**config.mk**
```make
export PLATFORM = asap7
export DESIGN_NAME = dvi_encoder
export DESIGN_NICKNAME = d
export VERILOG_FILES = /design/src/rtl/dvi_encoder.sv
export SDC_FILE = /design/constraint.sdc
export NUM_CORES = 1
export LEC_CHECK = 0
export BUFFER_PORTS_ARGS = -buffer_cell BUFx2_ASAP7_75t_R
export CORE_MARGIN = 1
export CORE_UTILIZATION = 65
export CORNER = WC
export CTS_CLUSTER_DIAMETER = 5
export DETAILED_ROUTE_END_ITERATION = 6
export PLACE_DENSITY = 0.94
export SLEW_MARGIN = 5
export SYNTH_ARGS = -nofsm -noshare
export SYNTH_HDL_FRONTEND = slang
export SYNTH_SLANG_ARGS = --single-unit
```
**constraint.sdc**
```tcl
# times in ps, capacitances in fF
create_clock -name clock -period 2710 [get_ports clock]
set_input_delay 542 -clock clock [delete_from_list [all_inputs] [get_ports clock]]
set_output_delay 542 -clock clock [all_outputs]
set_load 2 [all_outputs]
```
**src/rtl/dvi_encoder.sv**
```systemverilog
// DVI/TMDS 8b/10b encoder for three colour channels.
// Two-stage pipeline: transition minimisation, then DC balancing.

module tmds_channel (
    input  logic       clock,
    input  logic       reset,
    input  logic [7:0] d,
    input  logic       de,
    input  logic [1:0] c,
    output logic [9:0] tmds
);

    localparam logic [9:0] CTRL_00 = 10'b1101010100;
    localparam logic [9:0] CTRL_01 = 10'b0010101011;
    localparam logic [9:0] CTRL_10 = 10'b0101010100;
    localparam logic [9:0] CTRL_11 = 10'b1010101011;

    function automatic logic [3:0] ones8(input logic [7:0] v);
        logic [3:0] s;
        s = '0;
        for (int i = 0; i < 8; i++) s = s + {3'b000, v[i]};
        return s;
    endfunction

    logic [3:0] n1d;
    logic       use_xnor;
    logic [8:0] qm;

    logic [8:0] qm_q;
    logic       de_q;
    logic [1:0] c_q;

    logic [3:0] n1;
    logic [3:0] n0;
    logic [4:0] diff;
    logic [4:0] cnt;
    logic [4:0] cnt_n;
    logic [9:0] sym;
    logic       cnt_pos;
    logic       cnt_neg;

    always_comb begin
        n1d      = ones8(d);
        use_xnor = (n1d > 4'd4) || ((n1d == 4'd4) && !d[0]);
        qm       = '0;
        qm[0]    = d[0];
        for (int i = 1; i < 8; i++)
            qm[i] = use_xnor ? ~(qm[i-1] ^ d[i]) : (qm[i-1] ^ d[i]);
        qm[8]    = ~use_xnor;
    end

    always_ff @(posedge clock or posedge reset) begin
        if (reset) begin
            qm_q <= '0;
            de_q <= 1'b0;
            c_q  <= 2'b00;
        end else begin
            qm_q <= qm;
            de_q <= de;
            c_q  <= c;
        end
    end

    // cnt is 5-bit two's complement; bit 4 is the sign
    always_comb begin
        n1      = ones8(qm_q[7:0]);
        n0      = 4'd8 - n1;
        diff    = {1'b0, n1} - {1'b0, n0};
        cnt_pos = !cnt[4] && (cnt != 5'd0);
        cnt_neg = cnt[4];
        sym     = CTRL_00;
        cnt_n   = '0;
        if (!de_q) begin
            unique case (c_q)
                2'b00: sym = CTRL_00;
                2'b01: sym = CTRL_01;
                2'b10: sym = CTRL_10;
                2'b11: sym = CTRL_11;
            endcase
            cnt_n = '0;
        end else if ((cnt == 5'd0) || (n1 == n0)) begin
            sym   = {~qm_q[8], qm_q[8],
                     qm_q[8] ? qm_q[7:0] : ~qm_q[7:0]};
            cnt_n = qm_q[8] ? cnt + diff : cnt - diff;
        end else if ((cnt_pos && (n1 > n0)) || (cnt_neg && (n0 > n1))) begin
            sym   = {1'b1, qm_q[8], ~qm_q[7:0]};
            cnt_n = cnt + {3'b000, qm_q[8], 1'b0} - diff;
        end else begin
            sym   = {1'b0, qm_q[8], qm_q[7:0]};
            cnt_n = cnt - {3'b000, ~qm_q[8], 1'b0} + diff;
        end
    end

    always_ff @(posedge clock or posedge reset) begin
        if (reset) begin
            cnt  <= '0;
            tmds <= CTRL_00;
        end else begin
            cnt  <= cnt_n;
            tmds <= sym;
        end
    end

endmodule

module dvi_encoder (
    input  logic       clock,
    input  logic       reset,
    input  logic [7:0] r,
    input  logic [7:0] g,
    input  logic [7:0] b,
    input  logic       de,
    input  logic       hsync,
    input  logic       vsync,
    output logic [9:0] tmds_r,
    output logic [9:0] tmds_g,
    output logic [9:0] tmds_b
);

    tmds_channel u_red (
        .clock (clock),
        .reset (reset),
        .d     (r),
        .de    (de),
        .c     (2'b00),
        .tmds  (tmds_r)
    );

    tmds_channel u_green (
        .clock (clock),
        .reset (reset),
        .d     (g),
        .de    (de),
        .c     (2'b00),
        .tmds  (tmds_g)
    );

    // only blue carries the sync pair during blanking
    tmds_channel u_blue (
        .clock (clock),
        .reset (reset),
        .d     (b),
        .de    (de),
        .c     ({vsync, hsync}),
        .tmds  (tmds_b)
    );

endmodule

```
==> impl_summary.txt, run 1 <==
----------------------------------------------------
[Status]
  Run status ... completed

[Layout]
  Antenna fix cells ... 0
  Multi-input gate area in the final layout ... 60.9 µm²
  Most used cells in the layout excluding fill and tap cells ... 124 x INVx1_ASAP7_75t_R, 75 x DFFASRHQNx1_ASAP7_75t_R, 75 x TIEHIx1_ASAP7_75t_R, 65 x BUFx2_ASAP7_75t_R, 63 x XNOR2x2_ASAP7_75t_R
  Final cell utilization of the core ... 0.722
  Net count, final ... 910
  Relative area change from synthesis to final layout ... 9.55%
  Storage cell area ... 28.4 µm²
  Leading cell type in the layout, fill and taps excluded ... INVx1_ASAP7_75t_R
  Fraction of layout instances using a drive strength above 1 ... 0.335
  FILL cells ... 724

[Route]
  Post-route DRC violation count ... 0
  Initial DRC count ... 151
  Number of vias per cell after detailed routing ... 7.03
  Router iterations before antenna repair ... 4
  Final routed wire length divided by cell count ... 1.71 µm
  Count of vias placed by the detailed router ... 6593
  Routed wire length ... 1.61 mm
  Post-route antenna net violation count ... 0

[Logic synthesis]
  Top flip-flop cell by instance count after synthesis ... DFFASRHQNx1_ASAP7_75t_R
  Share of Yosys cell area claimed by the top area cell type ... 0.290
  Number of warning messages in the yosys log ... 1
  Post-synthesis register bit count ... 75
  Cells after Synth ... 731
  Cell taking the most area after synthesis ... DFFASRHQNx1_ASAP7_75t_R
  Ys async rst share ... 1.00
  Mean instance size in the synthesized netlist ... 0.134 µm²
  Seq/Total Area, Yosys ... 0.290
  Count of unique library cells instantiated by Yosys ... 48
  Top post-synthesis cells by area ... DFFASRHQNx1_ASAP7_75t_R 29%, XNOR2x2_ASAP7_75t_R 10%, FAx1_ASAP7_75t_R 7.9%
  Synthesized cell area ... 98.1 µm²

[Timing]
  Final clock skew ... 6.78 ps
  Unrepaired setup endpoints after global routing ... false
  Final worst path period need ... 1338 ps
  Number of pins exceeding their max-slew limit in the final report ... 0
  Actual slew at the worst max-slew pin ... 281 ps
  Post-route worst hold slack ... 82.4 ps
  F_max ... 0.748 GHz
  Number of setup violations in the final report ... 0
  Setup TNS ... 0 ps
  Final Hold Viols ... 0
  Min setup slack post-route ... 1372 ps
  Worst relative slew slack ... 0.123
  Period utilisation layout ... 0.494

[Clock network]
  Clock sinks ... 75
  Cell at the root of the clock tree ... BUFx4_ASAP7_75t_R
  H-Tree Level Count ... 3
  Clock buffers created by TritonCTS ... 9
  Number of buffers added for setup after CTS ... 0
  Later-pin clock latency in the skew report ... 95 ps
  Number of gates resized after CTS ... 0
  Quantity of hold-fixing buffers added after cts ... 0
  Longest Clk Path Bufs ... 2
  TritonCTS clock tree ... built
  Clock-pin slew of the registers on the worst-case setup and hold paths ... 35 ps

[Floorplan]
  Core outline area ... 149 µm²
  DIE AREA ... 204 µm²
  Effective utilization at floorplan ... 0.659
  Number of top-level pins ... 59
  Die height ... 14.3 µm
  Placement Rows ... 45
  X dimension of the die ... 14.3 µm

[Global route]
  Grt ovf ... 0
  Global routing usage summed across all routing layers ... 0.0992
  Number of global-route vias before repair ... 6174
  Global-route wire length before repair ... 2.73 mm
  Largest net degree at the start of global routing ... 40

[Place]
  Final weighted congestion in routability-driven placement ... 0.550
  Worst slack at placement ... 1388 ps
  DP Wirelength ... 1.26 mm
  Number of I/O port buffers ... 58

[Critical path]
  Kind of launch point of the worst setup path ... flop
  Critical Path End Type ... flop
  Required time worst endpoint ... 2768 ps
  Crit Path Category ... flop to flop
  Data arrival at the endpoint of the critical path ... 1396 ps
  Critical path peak fanout ... 9

[Run]
  Max-cap violations ... 0

[Hold path]
  Min-delay worst type ... flop to flop

----------------------------------------------------
==> worst max-delay path, cell delays in order, from the launching register on <==
cell and delay (ps):
DFFASRHQNx1_ASAP7_75t_R 136, FAx1_ASAP7_75t_R 204, XNOR2x2_ASAP7_75t_R 91, FAx1_ASAP7_75t_R 147, INVx1_ASAP7_75t_R 31, FAx1_ASAP7_75t_R 110, BUFx2_ASAP7_75t_R 62, FAx1_ASAP7_75t_R 191
NAND2x1_ASAP7_75t_R 48, NAND2x1_ASAP7_75t_R 19, OA21x2_ASAP7_75t_R 32, FAx1_ASAP7_75t_R 40, XOR2x2_ASAP7_75t_R 50, XNOR2x2_ASAP7_75t_R 45, NAND2x1_ASAP7_75t_R 12, OA211x2_ASAP7_75t_R 59
AOI211x1_ASAP7_75t_R 23
==> layer usage <==
metal | global-route usage | wire, µm | share of wire | vias up
M7 | 0 | 0 | 0 | -
M6 | 0 | 0 | 0 | 0
M5 | 0.0287 | 45 | 0.028 | 0
M4 | 0.0260 | 163 | 0.10 | 55
M3 | 0.218 | 899 | 0.56 | 449
M2 | 0.207 | 499 | 0.31 | 3627
M1 | - | - | - | 2462
==> registers in the layout (all words and copies together), names as in the netlist <==
| signal | flops |
|---|---|
| u_red.cnt | 5 |
| u_green.cnt | 5 |
| u_green.qm_q | 9 |
| u_red.qm_q | 9 |
| u_blue.cnt | 5 |
| u_green.tmds | 10 |
| u_blue.tmds | 10 |
| u_blue.c_q | 2 |
| u_blue.de_q | 1 |
| u_red.tmds | 10 |
| u_blue.qm_q | 9 |
==> metrics by stage <==
| stage | cell area [µm²] | instances |
|---|---|---|
| 4_1_cts | 108 | 938 |
| 5_1_grt | 108 | 938 |
| 6_report | 108 | 938 |
| 3_3_place_gp | 106 | 922 |
| 2_1_floorplan | 101 | 805 |
| 3_5_place_dp | 106 | 922 |
==> kinds of logic (layout without fill, tap and decap cells) <==
family	after synthesis	in the layout	synth area share
AO/OA/AOI/OAI	135	135	0.166
XOR/XNOR	90	90	0.149
adder cells (fa/ha/maj)	46	46	0.0897
buffers and inverters	166	209	0.0890
other	1	75	0.000446
flip-flops	75	75	0.290
AND/OR/NAND/NOR	218	218	0.216
==> cell usage after synthesis, drive strengths merged, types with 2 or more instances <==
cell,instances
INV,128
DFFASRHQN,75
XNOR2,75
AO21,41
NAND2,40
BUF,38
FA,38
AND2,34
OR3,25
OR4,25
OR2,21
AND3,20
OA21,20
OA211,19
AND4,18
NOR2,18
XOR2,15
AOI21,10
AO221,9
MAJ,8
AOI211,7
NOR3,7
AND5,6
AO22,5
OAI21,5
AO32,4
AO211,3
AO31,3
OA31,3
NAND3,2
OA22,2
OR5,2
==> final cells by class <==
cell class                 instances  share of cell area
tap                               90              0.0244
clock buffer                      13              0.0146
multi-input combinational        489               0.567
timing repair buffer              65              0.0442
sequential                        75               0.264
tie                               75              0.0305
clock inverter                     3             0.00203
inverter                         128              0.0530
==> final timing paths <==
path | startpoint | to | slack, ps | cells after the start
max in group asynchronous | reset | u_green.tmds[4]$_DFF_PP1_ | 1994 | 3
worst max register to register | u_blue.qm_q[1]$_DFF_PP0_ | u_blue.cnt[4]$_DFF_PP0_ | 1372 | 16
worst min-delay path | u_green.cnt[0]$_DFF_PP0_ | u_green.cnt[0]$_DFF_PP0_ | 82 | 1
worst min register to register | u_green.cnt[0]$_DFF_PP0_ | u_green.cnt[0]$_DFF_PP0_ | 82 | 1
worst max-delay path | u_blue.qm_q[1]$_DFF_PP0_ | u_blue.cnt[4]$_DFF_PP0_ | 1372 | 16
min in group asynchronous | reset | u_blue.cnt[0]$_DFF_PP0_ | 488 | 2
Power of run 1 is left out: the tool's default activity adds up to more than one toggle a clock period on the data nets, which glitch-free logic cannot reach.
==> run 2: changes to the inputs <==
--- a/config.mk
+++ b/config.mk
@@ -5,13 +5,14 @@
 export SDC_FILE = /design/constraint.sdc
 export NUM_CORES = 1
 export LEC_CHECK = 0
+export ABC_AREA = 1
 export BUFFER_PORTS_ARGS = -buffer_cell BUFx2_ASAP7_75t_R
 export CORE_MARGIN = 1
-export CORE_UTILIZATION = 65
+export CORE_UTILIZATION = 61
 export CORNER = WC
 export CTS_CLUSTER_DIAMETER = 5
 export DETAILED_ROUTE_END_ITERATION = 6
-export PLACE_DENSITY = 0.94
+export PLACE_DENSITY = 0.9
 export SLEW_MARGIN = 5
 export SYNTH_ARGS = -nofsm -noshare
 export SYNTH_HDL_FRONTEND = slang
==> constraint.sdc (replaced) <==
# times in ps, capacitances in fF
create_clock -name clock -period 1290 [get_ports clock]
set_input_delay 258 -clock clock [delete_from_list [all_inputs] [get_ports clock]]
set_output_delay 258 -clock clock [all_outputs]
set_load 2 [all_outputs]
==> run 2 against run 1 <==
Against the previous run:
- wire length decreased by 11%
- sequential share of layout area is 1.9 points higher
- clock skew is 0.11 ps lower
- critical endpoint is now u_green.cnt[3]$_DFF_PP0_
- worst setup slack worse by 1300 ps
- clock-buffer cell count grew 1
==> impl_summary.txt, run 2 <==
----------------------------------------------------
[Timing]
  Final Hold Viols ... 0 (unchanged)
  Final worst path period need ... 1181 ps (-157 ps)
  F_max ... 0.847 GHz (+13%)
  Worst relative slew slack ... 0.273 (+0.150)
  Period utilisation layout ... 0.916 (+0.422)
  Unrepaired setup endpoints after global routing ... false
  Final clock skew ... 6.67 ps (-0.107 ps)
  Min setup slack post-route ... 109 ps (-1263 ps)
  Actual slew at the worst max-slew pin ... 233 ps (-48.0 ps)
  Setup TNS ... 0 ps (unchanged)
  Number of pins exceeding their max-slew limit in the final report ... 0 (unchanged)
  Number of setup violations in the final report ... 0 (unchanged)

[Logic synthesis]
  Count of unique library cells instantiated by Yosys ... 34 (-29%)
  Cell taking the most area after synthesis ... DFFASRHQNx1_ASAP7_75t_R
  Number of warning messages in the yosys log ... 1 (unchanged)
  Share of Yosys cell area claimed by the top area cell type ... 0.316 (+0.0264)
  Synthesized cell area ... 89.9 µm² (-8.4%)
  Leading cell types by count after synthesis ... 139 x INVx1_ASAP7_75t_R, 75 x DFFASRHQNx1_ASAP7_75t_R, 62 x NAND2x1_ASAP7_75t_R
  Top flip-flop cell by instance count after synthesis ... DFFASRHQNx1_ASAP7_75t_R
  Cells after Synth ... 672 (-8.1%)
  Ys async rst share ... 1.00 (unchanged)
  Most frequent cell after synthesis ... INVx1_ASAP7_75t_R
  Top post-synthesis cells by area ... DFFASRHQNx1_ASAP7_75t_R 32%, FAx1_ASAP7_75t_R 8.6%, XOR2x2_ASAP7_75t_R 8.6%
  Mean instance size in the synthesized netlist ... 0.134 µm² (-0.32%)
  Seq/Total Area, Yosys ... 0.316 (+0.0264)
  Post-synthesis register bit count ... 75 (unchanged)

[Layout]
  Antenna fix cells ... 0 (unchanged)
  Net count, final ... 867 (-4.7%)
  Fraction of layout instances using a drive strength above 1 ... 0.237 (-0.0976)
  Top flop regs ... u_blue.tmds: 10 flops, u_green.tmds: 10 flops, u_red.tmds: 10 flops
  Final cell utilization of the core ... 0.698 (-0.0238)
  Relative area change from synthesis to final layout ... 11.5%
  Non-filler cells, final ... 893 (-4.8%)
  Leading cell type in the layout, fill and taps excluded ... INVx1_ASAP7_75t_R
  Most used cells in the layout excluding fill and tap cells ... 137 x INVx1_ASAP7_75t_R, 75 x DFFASRHQNx1_ASAP7_75t_R, 75 x TIEHIx1_ASAP7_75t_R, 64 x BUFx2_ASAP7_75t_R, 62 x NAND2x1_ASAP7_75t_R

[Clock network]
  Clock buffers created by TritonCTS ... 9 (unchanged)
  Clock sinks ... 75 (unchanged)
  Later-pin clock latency in the skew report ... 94 ps (about the same)
  Number of buffers added for setup after CTS ... 0 (unchanged)
  H-Tree Level Count ... 3 (unchanged)
  TritonCTS clock tree ... built
  Longest Clk Path Bufs ... 2 (unchanged)
  Cell at the root of the clock tree ... BUFx4_ASAP7_75t_R
  Clock-pin slew of the registers on the worst-case setup and hold paths ... 35 ps (about the same)
  Number of gates resized after CTS ... 0 (unchanged)
  Quantity of hold-fixing buffers added after cts ... 0 (unchanged)

[Critical path]
  Most common cell on crit path ... FAx1_ASAP7_75t_R
  Critical path peak fanout ... 6 (-3)
  Worst path max stage delay ... 157 ps (-47 ps)
  Slowest stage cell, crit path ... FAx1_ASAP7_75t_R
  Required time worst endpoint ... 1355 ps (-1413 ps)
  Crit Path Category ... flop to flop
  Kind of launch point of the worst setup path ... flop
  Critical Path End Type ... flop
  Data arrival at the endpoint of the critical path ... 1247 ps (-149 ps)
  CP Cell Sequence ... FAx1 -> XNOR2x2 -> FAx1 -> INVx1 -> FAx1 -> BUFx2 -> FAx1 -> INVx1 -> MAJx2 -> FAx1 -> OA21x2 -> AO21x1 -> AOI21x1

[Floorplan]
  Placement Rows ... 44 (-2.2%)
  DIE AREA ... 200 µm² (-2.0%)
  Core outline area ... 144 µm² (-3.5%)
  Number of top-level pins ... 59 (unchanged)
  Die height ... 14.1 µm (-1.0%)
  Effective utilization at floorplan ... 0.626 (-0.0331)
  X dimension of the die ... 14.1 µm (-1.0%)

[Status]
  Run status ... completed

[Route]
  Post-route antenna net violation count ... 0 (unchanged)
  Routed length on M3 ... 820 µm (-8.8%)
  Total routed wire length on the M2 layer ... 459 µm (-8.0%)
  Initial DRC count ... 93 (-38%)
  M4 Routed Length ... 123 µm (-25%)
  Number of vias per cell after detailed routing ... 6.34 (-9.8%)
  Routed wire length ... 1.44 mm (-11%)
  Post-route DRC violation count ... 0 (unchanged)
  Final routed wire length divided by cell count ... 1.61 µm (-6.0%)
  Count of vias placed by the detailed router ... 5663 (-14%)
  Router iterations before antenna repair ... 3 (-1)

[Hold path]
  Min-delay worst type ... flop to flop

[Global route]
  Grt ovf ... 0 (unchanged)
  Number of global-route vias before repair ... 5704 (-7.6%)
  Global-route wire length before repair ... 2.46 mm (-9.9%)
  Largest net degree at the start of global routing ... 43 (+7.5%)
  Global routing usage summed across all routing layers ... 0.0946 (-0.00461)

[Place]
  DP Wirelength ... 1.20 mm (-5.3%)
  Worst slack at placement ... 116 ps (-1271 ps)
  Number of I/O port buffers ... 58 (unchanged)
  Final weighted congestion in routability-driven placement ... 0.588 (+6.9%)
  Cells after DPL ... 877 (-4.9%)

[Run]
  Max-cap violations ... 0 (unchanged)

----------------------------------------------------
[run 2: worst paths after layout]
| check | from | endpoint | slack, ps | cells after the start |
|---|---|---|---|---|
| worst max-delay path | u_green.qm_q[1]$_DFF_PP0_ | u_green.cnt[3]$_DFF_PP0_ | 109 | 13 |
| worst min-delay path | u_red.cnt[0]$_DFF_PP0_ | u_red.cnt[0]$_DFF_PP0_ | 84 | 1 |
| worst max register to register | u_green.qm_q[1]$_DFF_PP0_ | u_green.cnt[3]$_DFF_PP0_ | 109 | 13 |
| worst min register to register | u_red.cnt[0]$_DFF_PP0_ | u_red.cnt[0]$_DFF_PP0_ | 84 | 1 |
| max in group asynchronous | reset | u_red.tmds[6]$_DFF_PP1_ | 820 | 3 |
| min in group asynchronous | reset | u_red.cnt[4]$_DFF_PP0_ | 208 | 2 |
[run 2: cell type report]
cell class,instances,area [µm²]
multi-input combinational,432,53.0
clock inverter,2,0.190
tap,88,2.57
inverter,145,6.66
timing repair buffer,62,4.52
tie,75,3.28
clock buffer,14,1.65
sequential,75,28.4
fill,679,43.4
[run 2: cell families (layout without fill, tap and decap cells)]
logic type	after synthesis	count (layout)	synth area share
compound gates	158	158	0.200
xor+xnor	62	62	0.111
fa+ha+maj	44	44	0.0950
buf+inv	164	223	0.0939
flops	75	75	0.316
other cells	1	75	0.000486
simple gates	168	168	0.184
[run 2: through the flow]
stage	hold slack [ps]	instance area, µm²
detailed placement	84.0	98.5
global route	86.0	100
global placement	83.6	98.5
finish	84.4	100
CTS	83.9	100
floorplan	76.0	93.2
[run 2: critical path, delay by kind of cell, from the launching register on]
family / cells / cell delay, ps
fa+ha+maj: 6 / 696
buf+inv: 3 / 150
flops: 1 / 126
compound gates: 3 / 96
xor+xnor: 1 / 84
[run 2: routing by layer]
layer,track usage,share of wire,vias to the layer above
M3,0.217,0.57,250
M4,0.0250,0.086,36
M2,0.188,0.32,3196
M6,0,0,0
M7,0,0,-
M1,-,-,2181
M5,0.0273,0.024,0
Power of run 2 is left out for the same reason.
==> run 3: changes to the inputs <==
--- a/config.mk
+++ b/config.mk
@@ -7,8 +7,10 @@
 export LEC_CHECK = 0
 export ABC_AREA = 1
 export BUFFER_PORTS_ARGS = -buffer_cell BUFx2_ASAP7_75t_R
+export CELL_PAD_IN_SITES_DETAIL_PLACEMENT = 0
+export CELL_PAD_IN_SITES_GLOBAL_PLACEMENT = 1
 export CORE_MARGIN = 1
-export CORE_UTILIZATION = 61
+export CORE_UTILIZATION = 49
 export CORNER = WC
 export CTS_CLUSTER_DIAMETER = 5
 export DETAILED_ROUTE_END_ITERATION = 6
==> run 3 against run 2 <==
Against the previous run:
- global-route usage is 1.5 points lower
- critical path depth is the same
- die area grew 21%
- register-to-register slack better by 10 ps
- clock skew is 0.68 ps lower
- worst hold slack lost 4.4 ps
- via count fell by 1.5%
- non-clock buffer count did not move
- cell area up 0.47%
- sequential share of layout area decreased by 0.13 points
- clock-buffer cell count unchanged
- largest cell class unchanged
==> impl_summary.txt, run 3 (synthesized netlist as in run 2, its figures left out) <==
----------------------------------------------------
[Status]
  Run status ... completed

[Global route]
  Largest net degree at the start of global routing ... 45 (+4.7%)
  Number of global-route vias before repair ... 5512 (-3.4%)
  Global routing usage summed across all routing layers ... 0.0793 (-0.0153)
  Grt ovf ... 0 (unchanged)
  Global-route wire length before repair ... 2.53 mm (+2.8%)

[Timing]
  Number of setup violations in the final report ... 0 (unchanged)
  F_max ... 0.854 GHz (+0.88%)
  Actual slew at the worst max-slew pin ... 232 ps (-1.20 ps)
  Post-route worst hold slack ... 80.0 ps (-4.38 ps)
  Final worst path period need ... 1171 ps (-10.3 ps)
  Worst relative slew slack ... 0.276 (+0.00375)
  Period utilisation layout ... 0.908 (-0.00798)
  Number of pins exceeding their max-slew limit in the final report ... 0 (unchanged)
  Final clock skew ... 5.99 ps (-0.681 ps)
  Setup TNS ... 0 ps (unchanged)
  Unrepaired setup endpoints after global routing ... false
  Final Hold Viols ... 0 (unchanged)

[Layout]
  Top flop regs ... u_blue.tmds: 10 flops, u_green.tmds: 10 flops, u_red.tmds: 10 flops
  Most used cells in the layout excluding fill and tap cells ... 137 x INVx1_ASAP7_75t_R, 75 x DFFASRHQNx1_ASAP7_75t_R, 75 x TIEHIx1_ASAP7_75t_R, 62 x NAND2x1_ASAP7_75t_R, 62 x BUFx2_ASAP7_75t_R
  Net count, final ... 867 (unchanged)
  Fraction of layout instances using a drive strength above 1 ... 0.237 (unchanged)
  Leading cell type in the layout, fill and taps excluded ... INVx1_ASAP7_75t_R
  Antenna fix cells ... 0 (unchanged)
  Relative area change from synthesis to final layout ... 12.1%

[Floorplan]
  X dimension of the die ... 15.5 µm (+9.9%)
  Die height ... 15.5 µm (+9.9%)
  Placement Rows ... 49 (+11%)
  Number of top-level pins ... 59 (unchanged)
  DIE AREA ... 242 µm² (+21%)
  Effective utilization at floorplan ... 0.504 (-0.122)
  Core outline area ... 179 µm² (+24%)

[Critical path]
  CP Cell Sequence ... FAx1 -> XNOR2x2 -> FAx1 -> INVx1 -> FAx1 -> BUFx2 -> FAx1 -> INVx1 -> MAJx2 -> FAx1 -> OA21x2 -> AO21x1 -> AOI21x1
  Required time worst endpoint ... 1357 ps (+2 ps)
  Slowest stage cell, crit path ... FAx1_ASAP7_75t_R
  Most common cell on crit path ... FAx1_ASAP7_75t_R
  Data arrival at the endpoint of the critical path ... 1238 ps (-9 ps)
  Critical path peak fanout ... 6 (unchanged)
  Crit Path Category ... flop to flop
  Kind of launch point of the worst setup path ... flop
  Critical Path End Type ... flop
  Worst path max stage delay ... 155 ps (-2 ps)

[Run]
  Max-cap violations ... 0 (unchanged)

[Route]
  Routed wire length ... 1.46 mm (+1.2%)
  Post-route DRC violation count ... 0 (unchanged)
  Count of vias placed by the detailed router ... 5576 (-1.5%)
  Router iterations before antenna repair ... 4 (+1)
  Number of vias per cell after detailed routing ... 6.17 (-2.6%)
  Final routed wire length divided by cell count ... 1.61 µm (about the same)
  Post-route antenna net violation count ... 0 (unchanged)
  Initial DRC count ... 99 (+6.5%)

[Clock network]
  Later-pin clock latency in the skew report ... 94 ps (about the same)
  Quantity of hold-fixing buffers added after cts ... 0 (unchanged)
  Clock sinks ... 75 (unchanged)
  TritonCTS clock tree ... built
  Clock-pin slew of the registers on the worst-case setup and hold paths ... 35 ps (about the same)
  Cell at the root of the clock tree ... BUFx4_ASAP7_75t_R
  Number of buffers added for setup after CTS ... 0 (unchanged)
  Number of gates resized after CTS ... 0 (unchanged)
  H-Tree Level Count ... 3 (unchanged)
  Longest Clk Path Bufs ... 2 (unchanged)
  Clock buffers created by TritonCTS ... 9 (unchanged)

[Place]
  Number of I/O port buffers ... 58 (unchanged)
  Final weighted congestion in routability-driven placement ... 0.593 (+0.75%)
  DP Wirelength ... 1.21 mm (+0.90%)

[Hold path]
  Min-delay worst type ... flop to flop

----------------------------------------------------
[run 3: per-layer routing]
| layer | share of wire | routed length (µm) | GRT usage |
|---|---|---|---|
| M5 | 0.025 | 36 | 0.0222 |
| M6 | 0 | 0 | 0.000783 |
| M3 | 0.56 | 820 | 0.179 |
| M4 | 0.075 | 109 | 0.0220 |
| M2 | 0.34 | 488 | 0.160 |
| M7 | 0 | 0 | 0 |
[run 3: worst max-delay path: cells and delay by family (launching register included)]
family          cells  cell delay [ps]
fa+ha+maj           6              688
buf+inv             3              147
flops               1              127
compound gates      3               96
xor+xnor            1               84
[run 3: area by class of cell]
type | instances | area [µm²]
tie | 75 | 3.28
fill | 948 | 77.8
clock inverter | 2 | 0.160
clock buffer | 14 | 1.85
tap | 98 | 2.86
sequential | 75 | 28.4
timing repair buffer | 62 | 4.52
multi-input combinational | 432 | 53.0
inverter | 145 | 6.66
[run 3: final timing paths]
check	cells past startpoint	endpoint	slack, ps	start
worst max-delay path	13	u_green.cnt[3]$_DFF_PP0_	119	u_green.qm_q[1]$_DFF_PP0_
worst min-delay path	1	u_green.cnt[0]$_DFF_PP0_	80	u_green.cnt[0]$_DFF_PP0_
worst max register to register	13	u_green.cnt[3]$_DFF_PP0_	119	u_green.qm_q[1]$_DFF_PP0_
worst min register to register	1	u_green.cnt[0]$_DFF_PP0_	80	u_green.cnt[0]$_DFF_PP0_
max in group asynchronous	3	u_red.tmds[6]$_DFF_PP1_	819	reset
min in group asynchronous	2	u_green.cnt[3]$_DFF_PP0_	209	reset
[run 3: stage by stage]
stage | util | worst slack [ps] | instances | cell area (µm²)
floorplan | - | 136 | 746 | 93.2
global placement | 0.553 | 140 | 887 | 98.8
detailed placement | 0.553 | 127 | 887 | 98.8
CTS | 0.564 | 120 | 903 | 101
global route | 0.564 | 60.6 | 903 | 101
finish | 0.564 | 119 | 903 | 101
Power of run 3 is left out for the same reason.
